===== config.mk =====
export PLATFORM = ihp-sg13g2
export DESIGN_NAME = sipo_framed
export DESIGN_NICKNAME = d
export VERILOG_FILES = /design/src/rtl/sipo_framed.sv
export SDC_FILE = /design/constraint.sdc
export NUM_CORES = 1
export LEC_CHECK = 0
export ABC_AREA = 0
export BUFFER_PORTS_ARGS = -buffer_cell sg13g2_buf_2
export CORE_MARGIN = 25
export CORE_UTILIZATION = 45
export CTS_CLUSTER_SIZE = 4
export DETAILED_ROUTE_END_ITERATION = 8
export GPL_ROUTABILITY_DRIVEN = 0
export PLACE_DENSITY = 0.69
export SETUP_SLACK_MARGIN = 0.3
export SYNTH_ARGS = -nofsm -noshare
export SYNTH_HDL_FRONTEND = slang
export SYNTH_SLANG_ARGS = --single-unit

===== constraint.sdc =====
create_clock -name in_clk -period 1.3 [get_ports in_clk]
set_clock_uncertainty 0.05 [all_clocks]
set_input_delay 0.065 -clock in_clk [delete_from_list [all_inputs] [get_ports in_clk]]
set_output_delay 0.065 -clock in_clk [all_outputs]
set_load 0.03 [all_outputs]

===== src/rtl/sipo_framed.sv =====
// Framed serial-in / parallel-out shift register with a double-buffered output word.
// Serial bits are shifted in while in_bit_valid is high. A bit with in_frame set always
// starts a new word. The parallel word is handed off through a valid/ready holding
// register, and the block reports overruns and resync aborts.
module sipo_framed #(
    parameter int unsigned BITS        = 8,
    parameter bit          SHIFT_RIGHT = 1'b1
) (
    input  logic                   in_clk,
    input  logic                   in_rst,
    input  logic                   in_serial,
    input  logic                   in_bit_valid,
    input  logic                   in_frame,
    output logic [BITS-1:0]        out_parallel,
    output logic                   out_valid,
    input  logic                   in_ready,
    output logic                   out_busy,
    output logic [$clog2(BITS):0]  out_bitcount,
    output logic                   out_overrun,
    output logic                   out_frame_err,
    input  logic                   in_clr_err
);

    localparam int unsigned CntW = $clog2(BITS) + 1;
    localparam logic [CntW-1:0] LastCnt = CntW'(BITS - 1);

    typedef enum logic [0:0] {
        StIdle,
        StShift
    } state_e;

    state_e            state_q;
    logic [BITS-1:0]   shreg_q;
    logic [CntW-1:0]   cnt_q;
    logic [BITS-1:0]   hold_q;
    logic              valid_q;
    logic              ovr_q;
    logic              ferr_q;

    logic [BITS-1:0]   first_word;
    logic [BITS-1:0]   next_word;
    logic              bit_start;
    logic              bit_take;
    logic              complete;
    logic              handshake;
    logic              accept_word;

    // Shift-register images: word holding only the new bit, and the register after one shift.
    always_comb begin
        if (SHIFT_RIGHT) begin
            first_word = {in_serial, {(BITS-1){1'b0}}};
            next_word  = {in_serial, shreg_q[BITS-1:1]};
        end else begin
            first_word = {{(BITS-1){1'b0}}, in_serial};
            next_word  = {shreg_q[BITS-2:0], in_serial};
        end
    end

    // Decode the per-cycle events that drive the FSM and the output buffer.
    always_comb begin
        bit_start   = in_bit_valid && in_frame;
        bit_take    = in_bit_valid && !in_frame;
        complete    = (state_q == StShift) && bit_take && (cnt_q == LastCnt);
        handshake   = valid_q && in_ready;
        // A completed word gets in if the buffer is empty or is drained on this same edge.
        accept_word = complete && (!valid_q || in_ready);
    end

    // Receive FSM, shift register, holding register and status flags.
    always_ff @(posedge in_clk or negedge in_rst) begin
        if (!in_rst) begin
            state_q <= StIdle;
            shreg_q <= '0;
            cnt_q   <= '0;
            hold_q  <= '0;
            valid_q <= 1'b0;
            ovr_q   <= 1'b0;
            ferr_q  <= 1'b0;
        end else begin
            ferr_q <= 1'b0;

            // The load below overrides the clear when a new word lands on a handshake edge.
            if (handshake) begin
                valid_q <= 1'b0;
            end
            if (accept_word) begin
                hold_q  <= next_word;
                valid_q <= 1'b1;
            end

            // Setting an overrun wins over a simultaneous clear request.
            if (complete && !accept_word) begin
                ovr_q <= 1'b1;
            end else if (in_clr_err) begin
                ovr_q <= 1'b0;
            end

            case (state_q)
                StIdle: begin
                    if (bit_start) begin
                        shreg_q <= first_word;
                        cnt_q   <= CntW'(1);
                        state_q <= StShift;
                    end
                end
                StShift: begin
                    if (bit_start) begin
                        // Resync: drop the partial word and restart on this bit.
                        ferr_q  <= 1'b1;
                        shreg_q <= first_word;
                        cnt_q   <= CntW'(1);
                    end else if (bit_take) begin
                        shreg_q <= next_word;
                        if (cnt_q == LastCnt) begin
                            cnt_q   <= '0;
                            state_q <= StIdle;
                        end else begin
                            cnt_q <= cnt_q + 1'b1;
                        end
                    end
                end
                default: begin
                    state_q <= StIdle;
                end
            endcase
        end
    end

    assign out_parallel  = hold_q;
    assign out_valid     = valid_q;
    assign out_busy      = (state_q == StShift);
    assign out_bitcount  = cnt_q;
    assign out_overrun   = ovr_q;
    assign out_frame_err = ferr_q;

endmodule


# After elaboration in Yosys (flattened, before gate mapping)
# Index checks and enable logic that the tools add are counted.
word_totals:
  reg_bits: 24
  in_bits: 7
classes:
  n_addsub: 1
  eq_ne: 3
  muxes: 19
  bitwise: 1
  reduce_logical: 14
op_table:
  columns: ["operator", "count"]
  rows:
  - ["$mux 8", 3]
  - ["$mux 4", 4]
  - ["$pmux 8 s2", 1]
  - ["$mux 1", 9]
  - ["$pmux 4 s2", 1]
  - ["$logic_and 1x1->1", 7]
  - ["$add 4x1->4 const B", 1]
  - ["$eq 4x3->1 const B", 1]
  - ["$reduce_bool 2->1", 2]
  - ["$logic_not 1->1", 3]
  - ["$ne 3x1->1 const B", 1]
  - ["$ne 2x2->1 const B", 1]
  - ["$pmux 1 s2", 1]
  - ["$reduce_and 2->1", 1]
  - ["$logic_or 1x1->1", 1]
  - ["$not 1->1", 1]

# Depth between registers and ports, before layout
# Gate-level depths: netlist (run 1).
depth:
  ltp_word: 8
  ltp_mapped: 5
  depth_no_buf: 3

# Worst setup path before layout (run 1)
# Ideal clock, no wire load.
synth_timing:
  path_type: "register to register"
  from: "reg cnt_q[0], in the netlist out_bitcount[0]"
  to: "reg hold_q[0], in the netlist out_parallel[0]"
  setup_time_ps: 122
  arrival_ps: 1090
  required_time_ps: 1128
  slack_ps: 38
  stages_incl_launch_ff: 4
  synth_period_minus_slack_ps: 1262
  path_cell_list: "dfrbpq_1 nand3_1 nor4_2 mux2_1"
synth_between:
  elab_chain_cells: 3
synth_lines:
  columns: ["element", "line_no", "source"]
  rows:
  - ["from (decl)", "34", "logic [CntW-1:0] cnt_q;"]
  - ["from (signal assigned)", "102", "cnt_q <= CntW'(1);"]
  - ["from (signal assigned)", "111", "cnt_q <= CntW'(1);"]
  - ["from (signal assigned)", "118", "cnt_q <= cnt_q + 1'b1;"]
  - ["$eq 4x3->1", "63", "complete = (state_q == StShift) && bit_take && (cnt_q == LastCnt);"]
  - ["$logic_and 1x1->1", "63", null]
  - ["$logic_and 1x1->1", "66", "accept_word = complete && (!valid_q || in_ready);"]
  - ["to (signal assigned)", "87", "hold_q <= next_word;"]
  - ["to (decl)", "35", "logic [BITS-1:0] hold_q;"]
# Every way passes these cells.
# A chain may end at the register's enable or synchronous reset.

# Worst setup path after layout (run 1)
layout_timing:
  from: "reg cnt_q[1], in the netlist out_bitcount[1]"
  to: "reg hold_q[6], in the netlist out_parallel[6]"
# Same word-level chain as after synthesis.

==> results of run 1 <==
==> final timing paths <==
kind | endpoint | slack [ns]
hold reg to reg | out_parallel[5]$_DFFE_PN0P_ | 0.27
setup reg to reg | out_parallel[6]$_DFFE_PN0P_ | 0.33
max in group asynchronous | out_parallel[6]$_DFFE_PN0P_ | 0.54
setup / recovery | out_parallel[6]$_DFFE_PN0P_ | 0.33
min in group asynchronous | shreg_q[2]$_DFFE_PN0P_ | 0.38
hold / removal | out_parallel[7]$_DFFE_PN0P_ | 0.02
==> per-stage QoR <==
stage	utilization (%)	instances	worst slack (ns)
CTS	56.8	126	0.314
detailed placement	53.8	114	0.216
global placement	53.8	114	0.238
floorplan	-	88	0.0964
global route	57.9	129	0.252
finish	57.9	129	0.326
==> logic make-up (layout without fill, tap and decap cells) <==
group | count (synthesis) | after routing | synth area share (%)
multiplexers | 11 | 11 | 10.9
AND/OR/NAND/NOR | 25 | 25 | 12.7
buffers and inverters | 9 | 50 | 3.97
AO/OA/AOI/OAI | 20 | 20 | 10.8
flip-flops | 23 | 23 | 61.6
==> cell usage in the layout (no fill, tap or decap), types with 2 or more instances in the layout <==
cell,n
buf_2,28
dfrbpq_1,19
buf_1,12
o21ai_1,11
mux2_1,11
nand2_1,9
a22oi_1,7
inv_1,6
dfrbpq_2,4
nand3_1,3
dlygate4sd3_1,3
nor3_1,2
and2_1,2
nor2b_1,2
==> registers in the layout, summed over array words and instances, names as in the netlist <==
register,flops
out_overrun,1
out_busy,1
out_valid,1
out_parallel,8
shreg_q,7
out_bitcount,4
out_frame_err,1
==> critical path, stage by stage (launching register included) <==
cell      delay, ns
dfrbpq_2       0.20
nand3_1        0.11
nor4_2         0.18
buf_4          0.16
mux2_1         0.16
==> cell type report <==
type	count	area, sq um	share of cell area (%)
clock inverter	1	5.44	0.247
sequential	23	1130	51.5
clock buffer	6	52.6	2.39
multi-input combinational	56	631	28.7
inverter	5	27.2	1.24
timing repair buffer	38	352	16.0
==> power groups by stage <==
| stage | clock [W] | combinational [W] | sequential (W) |
|---|---|---|---|
| 2_1_floorplan | 0 | 0.000158 | 0.00128 |
| 3_3_place_gp | 0 | 0.000352 | 0.00120 |
| 3_5_place_dp | 0 | 0.000360 | 0.00120 |
| 4_1_cts | 0.000239 | 0.000404 | 0.00116 |
| 5_1_grt | 0.000269 | 0.000441 | 0.00117 |
| 6_report | 0.000229 | 0.000405 | 0.00116 |
==> synthesized netlist by cell type (2+ instances only) <==
master	number
dfrbpq_1	23
and2_1	3
nand2_1	9
buf_1	3
a22oi_1	7
nor2b_1	2
inv_1	5
nor3_1	2
mux2_1	11
nand3_1	3
o21ai_1	11
==> what timing repair did <==
item / in CTS / in global routing
endpoints found under the setup margin: 8 / 11
hold endpoints to repair: 1 / 4
pin swaps: 2 / 1
setup buffers: 4 / 1
resized for setup: 4 / 2
hold buffers: 1 / 2
==> routing by layer <==
metal | vias up | GRT usage, % | routed length, um
Metal2 | 336 | 9.61 | 1770
Metal3 | 10 | 5.76 | 1400
Metal4 | 0 | 0 | 34
Metal5 | - | 0 | 0
Metal1 | 410 | - | -
==> summary.txt, run 1 <==
STA
  • Unrepaired setup endpoints after global routing: true
  • Final hold violation count: 0
  • Max-fanout violation count: 0
  • Final Slew Violations: 0
  • Slew headroom: 91.5%
  • Final setup viols: 0
  • Period utilization: 74.9%
  • Hold WS: 0.0211 ns
  • Setup TNS: 0 ns
  • Slew @ Worst Pin: 0.214 ns
  • Final critical-path required period: 0.974 ns
  • Max Clk Rate: 1.03 GHz

GRT
  • Gr ovfl total: 0
  • Largest net degree at the start of global routing: 9
  • Gr usage total: 3.73%
  • First-pass GRT wire length: 5160 um
  • Vias in the first global route: 811
  • Initial antenna violation count: 0

Pwr
  • Sequential power share: 64.7%
  • Internal power: 0.00138 W
  • Maximum VDD drop: 0.00508 V
  • Power share of the combinational group: 22.6%
  • Lkg Pwr: 112 nW
  • Switching power: 0.000421 W
  • Clock Power Share: 12.7%
  • Sw Ratio: 23.4%
  • Power per Cell Area: 816 nW/um^2
  • Design Power: 0.00180 W

Detailed routing
  • Routed WL per cell: 24.8 um
  • DRC viols: 0
  • Drt pass-1 iters: 4
  • Final ANT Viol Nets: 0
  • Routed via count: 756
  • Post-Route WL: 3200 um
  • Initial DRC count: 93
  • DR vias/cell: 5.86

Logic synthesis
  • Unique cell type count in the Yosys netlist: 20
  • Net Count, Synth: 95
  • Cell Area, Synth: 1830 sq um
  • Main flop type after synthesis: dfrbpq_1
  • Mean Syn Cell Area: 20.8 sq um
  • Synth Warn #: 1
  • Yosys top cell by area: dfrbpq_1
  • Sequential element share of the synthesized area: 61.6%
  • Largest cells by area after synthesis: dfrbpq_1 62%, mux2_1 11%, o21ai_1 5.5%
  • Synth Instances: 88
  • Post-synth top area share: 61.6%
  • Number of synthesized register bits: 23

Outcome
  • Status: completed

Floorplanning
  • Initial Util: 48.1%
  • Total die area: 12900 sq um
  • # Taps: 0
  • Die Y: 114 um
  • CORE AREA: 3800 sq um
  • Row cnt: 16
  • Die Span X: 114 um
  • Io pins: 23

Clocking
  • CTS Buf Count: 5
  • TritonCTS clock tree: done
  • Root Buffer: buf_2
  • H-tree depth: 2
  • CTS max path bufs: 2
  • # clock sinks: 23
  • CTS clock-pin slew for the worst setup and hold paths: 0.07 ns
  • Worst skew pair latency: 0.20 ns

Worst setup path
  • WP data required: 1.33 ns
  • Critical Path AT: 1.00 ns
  • Reg2reg start: out_bitcount[1]$_DFFE_PN0P_
  • Worst reg2reg path depth: 4
  • CP startpoint kind: flip-flop
  • Nature of the critical path endpoint: flip-flop
  • CP startpoint: out_bitcount[1]$_DFFE_PN0P_
  • Worst Path Max Fanout: 6
  • WS Path Type: flip-flop to flip-flop

Hold path
  • Worst hold path type: input pin to flip-flop
  • Min-delay src: in_serial
  • Hold depth: 2

Final layout
  • Area grow syn2layout: 20.4%
  • ANT cells: 0
  • Design area: 2200 sq um
  • Layout fillers: 203
  • Share of cells above drive strength 1: 27.9%
  • # nets final: 136

Job
  • Max-cap violations: 0

Place
  • IO buf count: 22
  • HPWL after DPL: 2440 um
  • Area post-placement: 2040 sq um
(Power assumes the default switching activity.)
==> inputs of run 2 (changes only) <==
==> constraint.sdc (replaced) <==
create_clock -name in_clk -period 0.9 [get_ports in_clk]
set_clock_uncertainty 0.05 [all_clocks]
set_input_delay 0.045 -clock in_clk [delete_from_list [all_inputs] [get_ports in_clk]]
set_output_delay 0.045 -clock in_clk [all_outputs]
set_load 0.03 [all_outputs]
==> run 2 against run 1 <==
Net effect: the flow now finishes with violations (negative hold slack, negative setup slack); first-iteration DRC count is 44% lower; non-clock buffer count rose by 20; utilization grew 15 points; via count is 9.5% higher; maximum frequency is 2.3% lower; critical path depth unchanged; design area up 27%; clock-buffer cell count is 1 higher; routed wire length grew 16%; global-route usage up 0.33 points; final cell count rose by 16%; register-to-register slack worse by 0.42 ns; largest cell class unchanged; highest routed layer unchanged.
==> summary.txt, run 2 (synthesized netlist as in run 1, its figures left out) <==
STA
  • Final critical-path required period: 0.997 ns
  • Max Clk Rate: 1.00 GHz
  • Final Slew Violations: 0
  • Slew headroom: 93.1%
  • Post-layout worst setup margin: -0.0967 ns
  • Final hold violation count: 1
  • Hold WS: -0.00126 ns
  • Period utilization: 111%
  • Unrepaired setup endpoints after global routing: true
  • Final setup viols: 11
  • Slew @ Worst Pin: 0.173 ns
  • Max-fanout violation count: 0

Place
  • Area post-placement: 2150 sq um
  • Placed Cells: 125
  • HPWL after DPL: 2620 um
  • IO buf count: 22

Worst setup path
  • Crit path largest cell delay: 0.20 ns
  • Critical Path AT: 1.02 ns
  • WS Path Type: flip-flop to flip-flop
  • CP bufs+invs: 1
  • WP data required: 0.93 ns
  • CP startpoint kind: flip-flop
  • Worst Path Max Fanout: 6
  • Crit-path cells: nand3b_1 -> nor4_2 -> buf_4 -> mux2_1
  • Nature of the critical path endpoint: flip-flop
  • Largest delay share family, worst path: simple AND/OR/NAND/NOR gates
  • Slowest cell on crit path: dfrbpq_2

Final layout
  • Fin cells: 150
  • ANT cells: 0
  • Commonest cells after routing, fill and taps aside: 25 x buf_1, 17 x buf_8, 16 x buf_2, 14 x dfrbpq_2
  • # nets final: 156
  • Area grow syn2layout: 52.4%
  • Most common cell after layout, fill and taps aside: buf_1
  • Share of cells above drive strength 1: 39.3%
  • Design area: 2790 sq um
  • Max reg flops: 8

Floorplanning
  • Die Y: 114 um
  • Io pins: 23
  • Die Span X: 114 um
  • Initial Util: 48.1%
  • Row cnt: 16
  • # Taps: 0
  • CORE AREA: 3800 sq um
  • Total die area: 12900 sq um

Clocking
  • CTS max path bufs: 2
  • # clock sinks: 23
  • Post-CTS Hold Buffers: 1
  • TritonCTS clock tree: done
  • H-tree depth: 2
  • Root Buffer: buf_2
  • Worst skew pair latency: 0.20 ns
  • CTS clock-pin slew for the worst setup and hold paths: 0.07 ns
  • CTS Buf Count: 5

Job
  • Max-cap violations: 0

Outcome
  • Failing checks: negative hold slack, negative setup slack
  • Status: finished with violations

Detailed routing
  • DR vias/cell: 5.52
  • Final ANT Viol Nets: 0
  • Post-Route WL: 3700 um
  • Drt pass-1 iters: 4
  • DRC viols: 0
  • Routed WL per cell: 24.7 um
  • Initial DRC count: 52
  • Routed via count: 828

Pwr
  • Power per Cell Area: 1140 nW/um^2
  • Lkg Pwr: 94.3 nW
  • Maximum VDD drop: 0.00945 V

GRT
  • Initial antenna violation count: 0
  • Gr usage total: 4.06%
  • Gr ovfl total: 0
  • Largest net degree at the start of global routing: 9
  • First-pass GRT wire length: 5570 um
  • Vias in the first global route: 853

Hold path
  • Worst hold path type: input pin to flip-flop
## run 2: changes by cell type in the layout (fill, tap and decap cells not counted), moves of 2 or more
cell / delta
nor3_1: -2
dfrbpq_2: +10
buf_16: +4
dfrbpq_1: -10
nor3_2: +2
buf_8: +17
dlygate4sd3_1: -2
buf_2: -12
buf_1: +13
## run 2: report_power, final
part	internal [W]	total [W]	switching [W]
sequential	0.00163	0.00171	0.0000835
clock	0.000139	0.000347	0.000208
combinational	0.000703	0.00113	0.000422
## run 2: layout make-up
type                    count  area [sq um]
fillers                   154          1020
inverters                   5          29.0
repair buffers             58           894
multi-input cells          56           646
clock inverters             1          5.44
flip-flops and latches     23          1150
clock buffers               7          59.9
## run 2: stage by stage
stage          power [W]  util [%]  worst slack (ns)  TNS (ns)
6_report         0.00319      73.3           -0.0967    -0.683
5_1_grt          0.00332      73.3            -0.149     -1.55
4_1_cts          0.00299      69.4           -0.0765    -0.501
3_5_place_dp     0.00230      56.4           -0.0508    -0.352
3_3_place_gp     0.00229      56.4           -0.0369    -0.221
2_1_floorplan    0.00208         -            -0.303     -2.43
## run 2: final timing paths
| kind | startpoint | endpoint | slack, ns | cells after the start |
|---|---|---|---|---|
| min in group asynchronous | in_rst | shreg_q[2]$_DFFE_PN0P_ | 0.03 | 1 |
| max reg2reg | out_busy$_DFF_PN0_ | out_parallel[7]$_DFFE_PN0P_ | -0.1 | 4 |
| max in group asynchronous | in_rst | out_parallel[7]$_DFFE_PN0P_ | 0.55 | 2 |
| min reg2reg | shreg_q[6]$_DFFE_PN0P_ | shreg_q[6]$_DFFE_PN0P_ | 0.28 | 2 |
| min | in_serial | shreg_q[7]$_DFFE_PN0P_ | -0.001 | 2 |
| max | out_busy$_DFF_PN0_ | out_parallel[7]$_DFFE_PN0P_ | -0.1 | 4 |
## run 2: timing repair
action	4_1_cts	5_1_grt
setup buffers	10	6
endpoints found under the hold margin	3	2
setup endpoints to repair	39	39
pin swaps	3	0
resized for setup	46	16
## run 2: metal layers
layer / vias up / routed length [um] / global-route usage, %
Metal1: 449 / - / -
Metal2: 366 / 2170 / 10.6
Metal3: 13 / 1460 / 6.16
Metal4: 0 / 73 / 0
Metal5: - / 0 / 0
==> inputs of run 3 (changes only) <==
--- a/config.mk
+++ b/config.mk
@@ -12,6 +12,7 @@
 export CTS_CLUSTER_SIZE = 4
 export DETAILED_ROUTE_END_ITERATION = 8
 export GPL_ROUTABILITY_DRIVEN = 0
+export GPL_TIMING_DRIVEN = 0
 export PLACE_DENSITY = 0.69
 export SETUP_SLACK_MARGIN = 0.3
 export SYNTH_ARGS = -nofsm -noshare
==> run 3 against run 2 <==
Net effect: the run ends with negative setup slack unresolved; maximum frequency decreased by 12%; sequential share of layout area rose by 0.097 points; clock-buffer cell count fell by 1; sequential power about the same; global-route usage is 0.25 points higher; design area decreased by 0.39%; total power is 1.9% lower; first-iteration DRC count increased by 19%; final cell count increased by 2.0%; routed wire length is 17% higher.
==> summary.txt, run 3 (synthesized netlist as in run 1, its figures left out) <==
STA
  • Final hold violation count: 0
  • Post-layout worst setup margin: -0.227 ns
  • Final Slew Violations: 0
  • Setup TNS: -3.56 ns
  • Slew @ Worst Pin: 0.242 ns
  • Hold WS: 0.0302 ns
  • Slew headroom: 90.4%
  • Unrepaired setup endpoints after global routing: true
  • Period utilization: 125%
  • Max Clk Rate: 0.888 GHz
  • Max-fanout violation count: 0
  • Final setup viols: 20
  • Final critical-path required period: 1.13 ns

Floorplanning
  • Initial Util: 48.1%
  • # Taps: 0
  • Die Y: 114 um
  • Io pins: 23
  • Total die area: 12900 sq um
  • Die Span X: 114 um
  • CORE AREA: 3800 sq um
  • Row cnt: 16

Pwr
  • Sequential power share: 55.5%
  • Power per Cell Area: 1130 nW/um^2
  • Switching power: 0.000726 W
  • Lkg Pwr: 94.5 nW
  • Sw Ratio: 23.2%
  • Clock Power Share: 10.8%
  • Internal power: 0.00240 W
  • Maximum VDD drop: 0.00929 V
  • Power share of the combinational group: 33.7%

Detailed routing
  • Routed wl Metal3: 1650 um
  • DRC viols: 0
  • Metal2 wire length: 2550 um
  • Metal4 wire length: 113 um
  • Routed via count: 909
  • DR vias/cell: 5.94
  • Routed WL per cell: 28.2 um
  • Drt pass-1 iters: 4
  • Initial DRC count: 62
  • Post-Route WL: 4310 um
  • Final ANT Viol Nets: 0

Outcome
  • Failing checks: negative setup slack
  • Status: finished with violations

Final layout
  • Core Util, Final: 73.0%
  • # nets final: 160
  • Layout fillers: 155
  • Area of the multi-input gates: 630 sq um
  • Area grow syn2layout: 51.8%
  • Share of cells above drive strength 1: 34.0%
  • ANT cells: 0
  • Max reg flops: 8
  • Most common cell after layout, fill and taps aside: buf_1
  • Commonest cells after routing, fill and taps aside: 28 x buf_1, 17 x buf_8, 14 x buf_2, 13 x dfrbpq_2
  • Storage element area: 1150 sq um

Worst setup path
  • Worst Path Max Fanout: 5
  • WP data required: 0.93 ns
  • Crit-path cells: buf_8 -> buf_16 -> nand3b_1 -> nor4_2 -> buf_4 -> mux2_1
  • Reg2Reg Setup Slack: -0.23 ns
  • CP startpoint kind: flip-flop
  • Reg2reg start: out_busy$_DFF_PN0_
  • Critical Path AT: 1.16 ns
  • WS Path Type: flip-flop to flip-flop
  • CP bufs+invs: 3
  • Worst reg2reg path depth: 6
  • Crit path largest cell delay: 0.21 ns
  • Slowest cell on crit path: dfrbpq_2
  • Worst reg2reg path endpoint: out_parallel[2]$_DFFE_PN0P_
  • Largest delay share family, worst path: buffers and inverters
  • Nature of the critical path endpoint: flip-flop

GRT
  • First-pass GRT wire length: 5850 um
  • Gr usage total: 4.32%
  • Largest net degree at the start of global routing: 9
  • Vias in the first global route: 854
  • Gr ovfl total: 0
  • Initial antenna violation count: 0

Hold path
  • Hold depth: 3
  • Worst hold path endpoint: out_overrun$_DFFE_PN0P_
  • Worst hold path type: input pin to flip-flop
  • Min-delay src: in_ready

Clocking
  • Root Buffer: buf_2
  • Worst skew pair latency: 0.19 ns
  • CTS max path bufs: 2
  • # clock sinks: 23
  • CTS clock-pin slew for the worst setup and hold paths: 0.07 ns
  • CTS Buf Count: 5
  • TritonCTS clock tree: done
  • H-tree depth: 2

Job
  • Max-cap violations: 0

Place
  • IO buf count: 22
  • HPWL after DPL: 2470 um
-- run 3: worst max path at each step --
stage / start / endpoint / cells past startpoint
after CTS: out_busy$_DFF_PN0_ / out_parallel[2]$_DFFE_PN0P_ / 6
after detailed placement: out_busy$_DFF_PN0_ / out_parallel[1]$_DFFE_PN0P_ / 5
after global routing: out_busy$_DFF_PN0_ / shreg_q[4]$_DFFE_PN0P_ / 8
final: out_busy$_DFF_PN0_ / out_parallel[2]$_DFFE_PN0P_ / 6
after global placement: out_busy$_DFF_PN0_ / out_parallel[2]$_DFFE_PN0P_ / 4
after floorplan: out_busy$_DFF_PN0_ / out_parallel[0]$_DFFE_PN0P_ / 4
-- run 3: layout make-up --
cell class                      instances  share of cell area [%]
Buffer                                  4                    2.22
Clock buffer                            6                    1.90
Clock inverter                          1                   0.196
Inverter                                5                    1.05
Multi-Input combinational cell         56                    22.7
Sequential cell                        23                    41.4
Timing Repair Buffer                   58                    30.5
-- run 3: power groups by stage --
stage | Sequential, W | Combinational [W] | Clock [W]
after floorplan | 0.00185 | 0.000230 | 0
after global placement | 0.00173 | 0.000530 | 0
after detailed placement | 0.00174 | 0.000547 | 0
after CTS | 0.00174 | 0.000800 | 0.000339
after global routing | 0.00175 | 0.00112 | 0.000385
final | 0.00174 | 0.00105 | 0.000338
-- run 3: repair_timing --
item                                    CTS  global route
endpoints found under the setup margin   38            39
setup buffers                            12            13
pin swaps                                 3             2
hold buffers                              3             1
endpoints found under the hold margin     4             1
resized for setup                        38            20
-- run 3: layer usage --
metal / share of wire [%] / global-route usage [%] / up-vias
Metal1: - / - / 457
Metal2: 59 / 11.8 / 428
Metal3: 38 / 6.16 / 24
Metal4: 2.6 / 0 / 0
Metal5: 0 / 0 / -
-- run 3: metrics by stage --
stage	instance area [sq um]	cells	setup WS (ns)	power [W]
after CTS	2530	139	-0.173	0.00288
final	2780	153	-0.227	0.00313
after floorplan	1840	88	-0.303	0.00208
after global routing	2780	153	-0.284	0.00325
after global placement	2040	110	-0.408	0.00226
after detailed placement	2090	117	-0.615	0.00229
-- run 3: worst register-to-register path, delay by kind of cell (launching register included) --
| kind | cells | stage delay, ns |
|---|---|---|
| buffers and inverters | 3 | 0.31 |
| flip-flops | 1 | 0.21 |
| multiplexers | 1 | 0.16 |
| AND/OR/NAND/NOR | 2 | 0.28 |
